File: src/rtl/sigmul_round_if.sv
// sigmul_round_if: upstream and downstream handshake plus data of the normalize/round stage
interface sigmul_round_if #(
    parameter int NSIG = 10,
    parameter int NEXP = 5
);
    logic                  in_valid;
    logic                  in_ready;
    logic [2*NSIG+1:0]     p;
    logic [NEXP+1:0]       exp_in;
    logic                  sign_in;
    logic                  out_valid;
    logic                  out_ready;
    logic [NSIG:0]         sig_out;
    logic [NEXP+1:0]       exp_out;
    logic                  sign_out;
    logic                  inexact;
    modport master (
        output in_valid, p, exp_in, sign_in, out_ready,
        input  in_ready, out_valid, sig_out, exp_out, sign_out, inexact
    );
    modport slave (
        input  in_valid, p, exp_in, sign_in, out_ready,
        output in_ready, out_valid, sig_out, exp_out, sign_out, inexact
    );
endinterface

File: src/rtl/sigmul_round.sv
// sigmul_round: two-stage normalize and round-to-nearest-even after the significand multiplier
module sigmul_round #(
    parameter int NSIG = 10,
    parameter int NEXP = 5
) (
    input logic          clk,
    input logic          rst,
    sigmul_round_if.slave bus
);
    localparam int EW = NEXP + 2;
    logic            s1_valid, s2_valid, s1_adv, s2_adv;
    logic            hi, n_g, n_s, s1_g, s1_s, s1_sign, inc;
    logic [NSIG-1:0] lo_sh;
    logic [NSIG:0]   n_keep, s1_keep, r_sig, o_sig;
    logic [NSIG+1:0] r;
    logic [EW-1:0]   n_e, s1_e, r_e, o_e;
    logic            o_sign, o_inexact;
    assign s2_adv        = !s2_valid || bus.out_ready;
    assign s1_adv        = !s1_valid || s2_adv;
    assign bus.in_ready  = s1_adv;
    assign bus.out_valid = s2_valid;
    assign bus.sig_out   = o_sig;
    assign bus.exp_out   = o_e;
    assign bus.sign_out  = o_sign;
    assign bus.inexact   = o_inexact;
    // Normalize: take the window under the leading one, fold the tail into guard and sticky
    always_comb begin
        hi     = bus.p[2*NSIG+1];
        lo_sh  = bus.p[NSIG-1:0] << 1;
        n_keep = hi ? bus.p[2*NSIG+1:NSIG+1] : bus.p[2*NSIG:NSIG];
        n_g    = hi ? bus.p[NSIG] : bus.p[NSIG-1];
        n_s    = hi ? |bus.p[NSIG-1:0] : |lo_sh;
        n_e    = bus.exp_in + EW'(hi);
    end
    // Round to nearest even; an all-ones keep carries out and renormalizes to 1.0
    always_comb begin
        inc   = s1_g && (s1_s || s1_keep[0]);
        r     = {1'b0, s1_keep} + (NSIG+2)'(inc);
        r_sig = r[NSIG+1] ? {1'b1, {NSIG{1'b0}}} : r[NSIG:0];
        r_e   = s1_e + EW'(r[NSIG+1]);
    end
    // Stage registers: valids follow the advance chain, data loads only with a beat moving in
    always_ff @(posedge clk) begin
        if (rst) begin
            s1_valid  <= 1'b0;
            s2_valid  <= 1'b0;
            s1_keep   <= '0;
            s1_g      <= 1'b0;
            s1_s      <= 1'b0;
            s1_e      <= '0;
            s1_sign   <= 1'b0;
            o_sig     <= '0;
            o_e       <= '0;
            o_sign    <= 1'b0;
            o_inexact <= 1'b0;
        end else begin
            if (s1_adv) s1_valid <= bus.in_valid;
            if (s1_adv && bus.in_valid) begin
                s1_keep <= n_keep;
                s1_g    <= n_g;
                s1_s    <= n_s;
                s1_e    <= n_e;
                s1_sign <= bus.sign_in;
            end
            if (s2_adv) s2_valid <= s1_valid;
            if (s2_adv && s1_valid) begin
                o_sig     <= r_sig;
                o_e       <= r_e;
                o_sign    <= s1_sign;
                o_inexact <= s1_g | s1_s;
            end
        end
    end
endmodule

File: src/flat_wrapper.sv
// flat-port wrapper written by rule: the top's interface ports become plain ports
module sigmul_round_flat 
#(
    parameter int NSIG = 10,
    parameter int NEXP = 5
)
  (clk, rst, bus_in_valid, bus_p, bus_exp_in, bus_sign_in, bus_out_ready, bus_in_ready, bus_out_valid, bus_sig_out, bus_exp_out, bus_sign_out, bus_inexact);
  sigmul_round_if #(.NSIG(NSIG), .NEXP(NEXP)) bus_i ();
  input logic clk;
  input logic rst;
  input wire logic [$bits(bus_i.in_valid)-1:0] bus_in_valid;
  input wire logic [$bits(bus_i.p)-1:0] bus_p;
  input wire logic [$bits(bus_i.exp_in)-1:0] bus_exp_in;
  input wire logic [$bits(bus_i.sign_in)-1:0] bus_sign_in;
  input wire logic [$bits(bus_i.out_ready)-1:0] bus_out_ready;
  output wire logic [$bits(bus_i.in_ready)-1:0] bus_in_ready;
  output wire logic [$bits(bus_i.out_valid)-1:0] bus_out_valid;
  output wire logic [$bits(bus_i.sig_out)-1:0] bus_sig_out;
  output wire logic [$bits(bus_i.exp_out)-1:0] bus_exp_out;
  output wire logic [$bits(bus_i.sign_out)-1:0] bus_sign_out;
  output wire logic [$bits(bus_i.inexact)-1:0] bus_inexact;
  assign bus_i.in_valid = bus_in_valid;
  assign bus_i.p = bus_p;
  assign bus_i.exp_in = bus_exp_in;
  assign bus_i.sign_in = bus_sign_in;
  assign bus_i.out_ready = bus_out_ready;
  assign bus_in_ready = bus_i.in_ready;
  assign bus_out_valid = bus_i.out_valid;
  assign bus_sig_out = bus_i.sig_out;
  assign bus_exp_out = bus_i.exp_out;
  assign bus_sign_out = bus_i.sign_out;
  assign bus_inexact = bus_i.inexact;
  sigmul_round #(.NSIG(NSIG), .NEXP(NEXP)) u_core (.clk(clk), .rst(rst), .bus(bus_i));
endmodule
File: config.mk
export PLATFORM = asap7
export DESIGN_NAME = sigmul_round_flat
export DESIGN_NICKNAME = d
export VERILOG_FILES = /design/src/rtl/sigmul_round_if.sv /design/src/rtl/sigmul_round.sv /design/src/flat_wrapper.sv
export SDC_FILE = /design/constraint.sdc
export NUM_CORES = 1
export LEC_CHECK = 0
export BUFFER_PORTS_ARGS = -buffer_cell BUFx2_ASAP7_75t_R
export CORE_MARGIN = 1
export CORE_UTILIZATION = 55
export CORNER = BC
export DETAILED_ROUTE_END_ITERATION = 16
export HOLD_SLACK_MARGIN = 3.0
export PLACE_DENSITY = 0.92
export SLEW_MARGIN = 20
export SYNTH_ARGS = -nofsm -noshare
export SYNTH_HDL_FRONTEND = slang
export SYNTH_SLANG_ARGS = --single-unit
File: constraint.sdc
# times in ps, capacitances in fF
create_clock -name clk -period 295 [get_ports clk]
set_input_delay 59 -clock clk [delete_from_list [all_inputs] [get_ports clk]]
set_output_delay 59 -clock clk [all_outputs]
set_load 1 [all_outputs]
Word level (Yosys, flattened, before mapping)
Index checks and enable logic that the tools add are counted.
{"block": "word_totals", "output_inout_bits": 22, "register_bits": 43, "input_bits": 34, "elab_cells": 29}
{"block": "classes", "bitwise_logic": 1, "n_addsub": 3, "n_reduce_logical": 10, "muxes": 4}
{"op": "$mux W11", "n": 2}
{"op": "$add A7 B1 Y7", "n": 2}
{"op": "$add A11 B1 Y12", "n": 1}
{"op": "$reduce_or A10 Y1", "n": 1}
{"op": "$reduce_or A9 Y1", "n": 1}
{"op": "$logic_and A1 B1 Y1", "n": 3}
{"op": "$logic_or A1 B1 Y1", "n": 3}
{"op": "$logic_not A1 Y1", "n": 2}
{"op": "$mux W1", "n": 2}
{"op": "$or A1 B1 Y1", "n": 1}

Depth between registers and ports, before layout
Gate-level depths: netlist of run 1.
{"block": "logic_depth", "depth_word": 4, "ltp_mapped": 6}

Least setup slack after synthesis of run 1
Ideal clock, no wire load.
{"block": "synth_timing", "path_kind": "register to register", "start": "register u_core.s1_g", "end": "register u_core.o_e[1], in the netlist u_core.bus.exp_out[1]", "path_buffers": 0, "synth_period_minus_slack_ps": 215.4, "path_slack_ps": 79.6, "stages_incl_launch_ff": 6, "arrival_ps": 200.1, "setup_ps": 15.3, "cell_sequence": "DFFHQNx1 OR5x1 OR4x1 OR3x1 XOR2x2 AO22x1"}
{"block": "synth_via", "elab_chain_len": 3}
{"element": "start, declared", "line": "sigmul_round.sv:12", "rtl": "logic hi, n_g, n_s, s1_g, s1_s, s1_sign, inc;"}
{"element": "start signal, assigned", "line": "sigmul_round.sv:60", "rtl": "s1_g <= n_g;"}
{"element": "$logic_and A1 B1 Y1", "line": "sigmul_round.sv:37", "rtl": "inc = s1_g && (s1_s || s1_keep[0]);"}
{"element": "$add A11 B1 Y12", "line": "sigmul_round.sv:38", "rtl": "r = {1'b0, s1_keep} + (NSIG+2)'(inc);"}
{"element": "$add A7 B1 Y7", "line": "sigmul_round.sv:40", "rtl": "r_e = s1_e + EW'(r[NSIG+1]);"}
{"element": "end signal, assigned", "line": "sigmul_round.sv:68", "rtl": "o_e <= r_e;"}
{"element": "end, declared", "line": "sigmul_round.sv:16", "rtl": "logic [EW-1:0] n_e, s1_e, r_e, o_e;"}
Every way passes these cells.
A chain may end at the register's enable or synchronous reset.

Worst setup path after layout of run 1
{"block": "layout_timing", "start": "register u_core.s1_keep[2]", "end": "register u_core.o_e[1], in the netlist u_core.bus.exp_out[1]"}
{"block": "layout_via", "elab_chain_len": 2}
{"element": "start, declared", "line": "sigmul_round.sv:14", "rtl": "logic [NSIG:0] n_keep, s1_keep, r_sig, o_sig;"}
{"element": "start signal, assigned", "line": "sigmul_round.sv:59", "rtl": "s1_keep <= n_keep;"}
{"element": "$add A11 B1 Y12", "line": "sigmul_round.sv:38"}
{"element": "$add A7 B1 Y7", "line": "sigmul_round.sv:40"}
Every way passes these cells.

==> summary.md, run 1 <==
| Metric | Value |
|---|---|
| Status | completed |
| Critical Path Fanout Max | 5 |
| Seq/Total Area, Yosys | 38.5% |
| Io pins | 56 |
| Hold Violations, Final | 0 |
| Area Overhead vs Synth | 16.9% |
| CP Launch Type | register |
| Seq pwr share | 54.1% |
| TritonCTS clock tree | done |
| Drt wl/cell | 1.49 µm |
| Net count, final | 340 |
| Post-Route WL | 541 µm |
| Final std cells w/o fill | 363 |
| GPL Wtd Cong | 0.514 |
| Setup TNS | 0 ps |
| Post-layout util | 66.1% |
| Final Max Tran Viols | 0 |
| Cell Rows | 28 |
| Pin count of the biggest net entering global routing | 21 |
| First-pass GRT wire length | 921 µm |
| Unique masters post-synth | 23 |
| Ant. Diodes | 0 |
| CP Capture Type | register |
| Worst VDD drop | 2600 µV |
| DR vias | 2284 |
| Max_cap viols | 0 |
| Vias in the first global route | 2132 |
| Pre-antenna DRT Iters | 4 |
| Clock share of power | 27.8% |
| Clock sinks | 43 |
| Crit path to | u_core.bus.exp_out[1]$_SDFFE_PP0P_ |
| Fmax | 4.42 GHz |
| All-layer global routing usage | 7.32% |
| Worst-case clock skew | 3.67 ps |
| CTS root buffer | BUFx2 |
| Fill count | 315 |
| Worst endpoint required time | 327 ps |
| #FFs+latches synth | 43 |
| Synthesis Warnings | 1 |
| Leak pwr | 23.1 nW |
| Post-CTS setup buffer count | 0 |
| Vias/cell | 6.29 |
| Setup violators final | 0 |
| Post-route cell area | 38.0 µm² |
| Worst reg2reg setup slack | 69 ps |
| Overflow after GRT | 0 |
| CTS Buffer Depth | 2 |
| Tot Pwr | 0.461 mW |
| Critical path arrival | 258 ps |
| Slew @ Worst Pin | 84.4 ps |
| CORE AREA | 57.6 µm² |
| Post_cts resized | 0 |
| H-tree depth | 2 |
| Clock slew at reported path FFs | 28 ps |
| Vert. Die Dim | 9.69 µm |
| Port buffer count | 55 |
| Clock latency reported for the late side of the worst-skew pair | 40 ps |
| Die width | 9.69 µm |
| Dpl cell area | 37.3 µm² |
| Reg2reg start | u_core.s1_keep[2]$_SDFFE_PP0P_ |
| Most frequent cells in the layout | BUFx2, DFFHQNx1, INVx1 |
| Initial Utilization | 56.5% |
| Dpl hpwl | 432 µm |
| Dpl cells | 355 |
| Max transition margin | 73.6% |
| Critical path origin | u_core.s1_keep[2]$_SDFFE_PP0P_ |
| Setup CP Type | register to register |
| Internal cell power | 0.338 mW |
| Post-Syn Area | 32.5 µm² |
| Final ANT Viol Nets | 0 |
| Tmin final | 226 ps |
| Share of cells above drive strength 1 | 43.3% |
| Hold/Removal Path Class | input port to register |
| PwrDens | 12100 nW/µm² |
| Multi-input combinational cell area | 17.5 µm² |
| Mapped Avg Cell Area | 0.126 µm² |
| Drt first-iter violations | 56 |
| Power share of the combinational group | 18.1% |
| Register-to-Register Path Depth | 5 |
| Crit share post-route | 76.7% |
| Commonest non-fill, non-tap cell in the layout | BUFx2 |
| Post-synthesis cell count | 258 |
| Syn_nets | 292 |
| RSZ-0062 raised after global routing | false |
| Switching power | 0.123 mW |
| # hold bufs at CTS | 0 |
| Register Area | 12.5 µm² |
| Die area | 93.9 µm² |
| Switch share | 26.7% |
| Reg2reg end | u_core.bus.exp_out[1]$_SDFFE_PP0P_ |
| # DRC | 0 |
| Num CTS Buffers | 5 |
state kept, by name (all words and copies together), names as in the netlist:
name and flops:
u_core.bus.sig_out 11, u_core.s1_keep 11, u_core.bus.exp_out 7, u_core.s1_e 7, u_core.bus.inexact 1, u_core.bus.out_valid 1
u_core.bus.sign_out 1, u_core.s1_g 1, u_core.s1_s 1, u_core.s1_sign 1, u_core.s1_valid 1
power groups by stage:
stage          logic, mW  registers [mW]  clock network (mW)
2_1_floorplan     0.0656           0.255                   0
3_3_place_gp      0.0829           0.257                   0
3_5_place_dp      0.0841           0.258                   0
4_1_cts           0.0842           0.249               0.128
5_1_grt           0.0880           0.251               0.134
6_report          0.0837           0.250               0.128
critical path, cell delays in order (launching register included):
cell and delay (ps):
DFFHQNx1 53, OR5x1 48, OR4x1 42, OR3x1 31, XOR2x2 28, AO22x1 16
per-stage QoR:
| stage | hold slack [ps] | setup WS [ps] |
|---|---|---|
| after floorplan | 39.0 | 79.6 |
| after global placement | 40.3 | 69.5 |
| after detailed placement | 40.4 | 65.1 |
| after CTS | 33.8 | 69.6 |
| after global routing | 33.1 | 64.0 |
| final | 34.6 | 68.8 |
worst min-delay path by stage:
stage	endpoint	from	cells after the start	slack [ps]
floorplan	u_core.bus.sig_out[0]$_SDFFE_PP0P_	u_core.bus.sig_out[0]$_SDFFE_PP0P_	1	39
global placement	u_core.bus.sig_out[10]$_SDFFE_PP0P_	u_core.bus.sig_out[10]$_SDFFE_PP0P_	1	40
detailed placement	u_core.bus.sig_out[0]$_SDFFE_PP0P_	u_core.bus.sig_out[0]$_SDFFE_PP0P_	1	40
CTS	u_core.s1_valid$_SDFFE_PP0P_	bus_in_valid	3	34
global route	u_core.s1_valid$_SDFFE_PP0P_	bus_in_valid	3	33
finish	u_core.s1_valid$_SDFFE_PP0P_	bus_in_valid	3	35
cells in the mapped netlist:
master / count / share of area [%]
AO22x1: 2 / 0.81
OR4x1: 5 / 1.6
AO221x2: 1 / 0.49
AND3x1: 10 / 2.7
OA211x2: 22 / 7.9
INVx1: 31 / 4.2
OR3x1: 9 / 2.4
DFFHQNx1: 43 / 39
NAND2x1: 23 / 6.2
AOI21x1: 4 / 1.4
OA21x2: 5 / 1.6
AO32x1: 6 / 2.2
OAI21x1: 5 / 1.8
AO21x1: 18 / 4.8
OR5x1: 2 / 0.72
XOR2x2: 7 / 3.4
OR3x2: 2 / 0.63
NOR2x1: 11 / 3.0
XNOR2x2: 5 / 2.5
OR2x2: 5 / 1.3
BUFx2: 16 / 3.6
AOI211x1: 5 / 2.7
AND2x2: 21 / 5.6
kinds of logic after synthesis:
logic type,count (synthesis),share of synthesized area [%]
AND/OR/NAND/NOR,88,24.1
buffers and inverters,47,7.75
AO/OA/AOI/OAI,68,23.7
flip-flops,43,38.5
XOR/XNOR,12,5.91
metal layers:
layer  GRT usage, %  wire, µm  vias up
M1                -         -      970
M2             16.3       217     1153
M3             13.3       247      123
M4             2.53        43       38
M5             3.87        32        0
M6                0         0        0
M7                0         0        -
layout make-up:
cell class / count / area share [%]
Timing Repair Buffer: 57 / 11.2
Inverter: 31 / 3.56
Clock buffer: 7 / 1.88
Clock inverter: 1 / 0.192
Multi-Input combinational cell: 168 / 46.0
Tap cell: 56 / 4.29
Sequential cell: 43 / 33.0
Power figures use the tool's default switching activity.
==> run 2, diff against run 1 <==
--- a/config.mk
+++ b/config.mk
@@ -5,6 +5,7 @@
 export SDC_FILE = /design/constraint.sdc
 export NUM_CORES = 1
 export LEC_CHECK = 0
+export ABC_AREA = 1
 export BUFFER_PORTS_ARGS = -buffer_cell BUFx2_ASAP7_75t_R
 export CORE_MARGIN = 1
 export CORE_UTILIZATION = 55
==> constraint.sdc (replaced) <==
# times in ps, capacitances in fF
create_clock -name clk -period 230 [get_ports clk]
set_input_delay 46 -clock clk [delete_from_list [all_inputs] [get_ports clk]]
set_output_delay 46 -clock clk [all_outputs]
set_load 1 [all_outputs]
==> summary.md, run 2 <==
| Metric | Value |
|---|---|
| Area leader, netlist | DFFHQNx1 |
| Vias/cell | 6.05 (-3.8%) |
| Fmax | 5.25 GHz |
| Die width | 9.90 µm (+2.1%) |
| Pin count of the biggest net entering global routing | 30 (+43%) |
| GPL Wtd Cong | 0.511 (-0.47%) |
| Crit share post-route | 82.8% |
| Drt wl/cell | 1.38 µm (-7.6%) |
| Clock latency reported for the late side of the worst-skew pair | 39 ps (about the same) |
| CP Capture Type | output port |
| Synthesis Warnings | 1 (unchanged) |
| CTS root buffer | BUFx2 |
| Max_cap viols | 0 (unchanged) |
| Pre-antenna DRT Iters | 2 (-2) |
| Drt first-iter violations | 50 (-11%) |
| Seq pwr share | 53.3% (-0.8 points) |
| Clock slew at reported path FFs | 26 ps (-2 ps) |
| Commonest non-fill, non-tap cell in the layout | BUFx2 |
| Net count, final | 361 (+6.2%) |
| Ant. Diodes | 0 (unchanged) |
| Final ANT Viol Nets | 0 (unchanged) |
| Fill count | 304 (-3.5%) |
| Post_cts resized | 0 (unchanged) |
| Dpl hpwl | 431 µm (-0.12%) |
| Mapped Avg Cell Area | 0.126 µm² (-0.37%) |
| RSZ-0062 raised after global routing | false |
| DR vias | 2324 (+1.8%) |
| PwrDens | 15000 nW/µm² (+24%) |
| Vias in the first global route | 2230 (+4.6%) |
| # DRC | 0 (unchanged) |
| CP Cell Sequence | NOR2x2 > AND2x2 > INVx2 > BUFx2 |
| Worst-case clock skew | 2.77 ps (-0.895 ps) |
| Num CTS Buffers | 5 (unchanged) |
| Initial Utilization | 58.0% (+1.4 points) |
| Synth cell count leaders | DFFHQNx1, INVx1, OA21x2 |
| Vert. Die Dim | 9.90 µm (+2.1%) |
| Worst endpoint required time | 184 ps (-143 ps) |
| Setup TNS | 0 ps (unchanged) |
| Hold_ws | 22.1 ps (-12.5 ps) |
| CP top delay family | flip-flops |
| Cell Rows | 28 (unchanged) |
| Internal cell power | 0.436 mW (+29%) |
| Setup CP Type | register to output port |
| #FFs+latches synth | 43 (unchanged) |
| Overflow after GRT | 0 (unchanged) |
| CP Launch Type | register |
| Post-CTS setup buffer count | 0 (unchanged) |
| Power share of the combinational group | 22.7% (+4.6 points) |
| Post-Route WL | 529 µm (-2.2%) |
| Post-route cell area | 40.1 µm² (+5.3%) |
| Io pins | 56 (unchanged) |
| Critical Path Fanout Max | 4 (-1) |
| Post-Syn Area | 34.3 µm² (+5.4%) |
| Clock share of power | 23.9% (-3.9 points) |
| Share of cells above drive strength 1 | 48.2% (+4.8 points) |
| Area Overhead vs Synth | 16.8% (about the same) |
| H-tree depth | 2 (unchanged) |
| Final std cells w/o fill | 384 (+5.8%) |
| Critical path arrival | 144 ps (-114 ps) |
| Setup violators final | 0 (unchanged) |
| Unique masters post-synth | 30 (+30%) |
| Dpl cell area | 39.4 µm² (+5.8%) |
| Status | completed |
| Hold Violations, Final | 0 (unchanged) |
| Max transition margin | 83.4% (+9.8 points) |
| Dpl cells | 376 (+5.9%) |
| All-layer global routing usage | 6.96% (-0.36 points) |
| Top post-synthesis cells by area | DFFHQNx1, OA21x2, AO21x1 |
| Crit path buffers/inverters | 2 (+2) |
| Leak pwr | 23.7 nW (+2.6%) |
| Ys async rst share | 0% (unchanged) |
| Worst VDD drop | 3590 µV (+38%) |
| Port buffer count | 55 (unchanged) |
| # hold bufs at CTS | 0 (unchanged) |
| Switching power | 0.167 mW (+35%) |
| CP max stage delay | 47 ps (-5 ps) |
| Top cell type's share of synthesized area | 36.5% (-2.0 points) |
| Switch share | 27.6% (+0.91 points) |
| Tmin final | 190 ps |
| Die area | 98.0 µm² (+4.3%) |
| Hold/Removal Path Class | input port to register |
| CORE AREA | 59.2 µm² (+2.8%) |
| First-pass GRT wire length | 912 µm (-0.98%) |
| TritonCTS clock tree | done |
| Post-synthesis cell count | 273 (+5.8%) |
| Slowest stage cell, crit path | DFFHQNx1 |
| Final Max Tran Viols | 0 (unchanged) |
| Seq/Total Area, Yosys | 36.5% (-2.0 points) |
| Slew @ Worst Pin | 53.0 ps (-31.5 ps) |
| Syn_nets | 307 (+5.1%) |
| Synth Flop Type | DFFHQNx1 |
| Most frequent cells in the layout | BUFx2, INVx1, DFFHQNx1 |
| Clock sinks | 43 (unchanged) |
| CTS Buffer Depth | 2 (unchanged) |
[run 2: kinds of logic after synthesis]
kind of cell           share of synthesized area (%)
AO/OA/AOI/OAI                                   29.4
AND/OR/NAND/NOR                                 18.1
buffers and inverters                           8.92
flip-flops                                      36.5
XOR/XNOR                                        7.01
[run 2: power groups by stage]
stage | clock network [mW] | logic [mW] | registers (mW)
after detailed placement | 0 | 0.138 | 0.332
after CTS | 0.144 | 0.138 | 0.322
after global routing | 0.151 | 0.144 | 0.323
after floorplan | 0 | 0.108 | 0.329
final | 0.144 | 0.137 | 0.322
after global placement | 0 | 0.136 | 0.332
[run 2: worst paths after layout]
kind	cells past startpoint	startpoint	to	slack (ps)
setup reg to reg	8	u_core.s1_keep[3]$_SDFFE_PP0P_	u_core.bus.exp_out[4]$_SDFFE_PP0P_	44
hold reg to reg	1	u_core.bus.sign_out$_SDFFE_PP0P_	u_core.bus.sign_out$_SDFFE_PP0P_	38
setup / recovery	4	u_core.bus.out_valid$_SDFFE_PP0P_	bus_in_ready	40
hold / removal	2	bus_in_valid	u_core.s1_valid$_SDFFE_PP0P_	22
[run 2: area by class of cell]
| cell class | instances | area [µm²] | area share, % |
|---|---|---|---|
| multi-input cells | 172 | 18.7 | 46.7 |
| clock buffers | 8 | 0.671 | 1.67 |
| inverters | 45 | 2.01 | 5.02 |
| well taps | 56 | 1.63 | 4.08 |
| repair buffers | 60 | 4.51 | 11.2 |
| flip-flops and latches | 43 | 12.5 | 31.3 |
[run 2: stage by stage]
stage | setup slack (ps) | utilization [%] | total power, mW
after floorplan | 53.7 | - | 0.436
after global placement | 37.4 | 66.6 | 0.467
after global routing | 33.7 | 67.7 | 0.618
after detailed placement | 35.8 | 66.6 | 0.470
after CTS | 38.9 | 67.7 | 0.604
final | 39.5 | 67.7 | 0.603
[run 2: worst reg2reg max path: stages, from the launching register on]
cell	delay [ps]
DFFHQNx1	55
NOR2x1	22
NAND2x2	18
NOR3x1	20
NAND3x1	23
INVx1	11
NAND2x1	10
NAND2x1	8
AOI21x1	9
[run 2: layer usage]
metal	wire length [µm]	global-route usage (%)
M7	0	0
M6	0	0
M5	30	3.19
M4	41	2.77
M3	235	12.7
M2	222	15.6
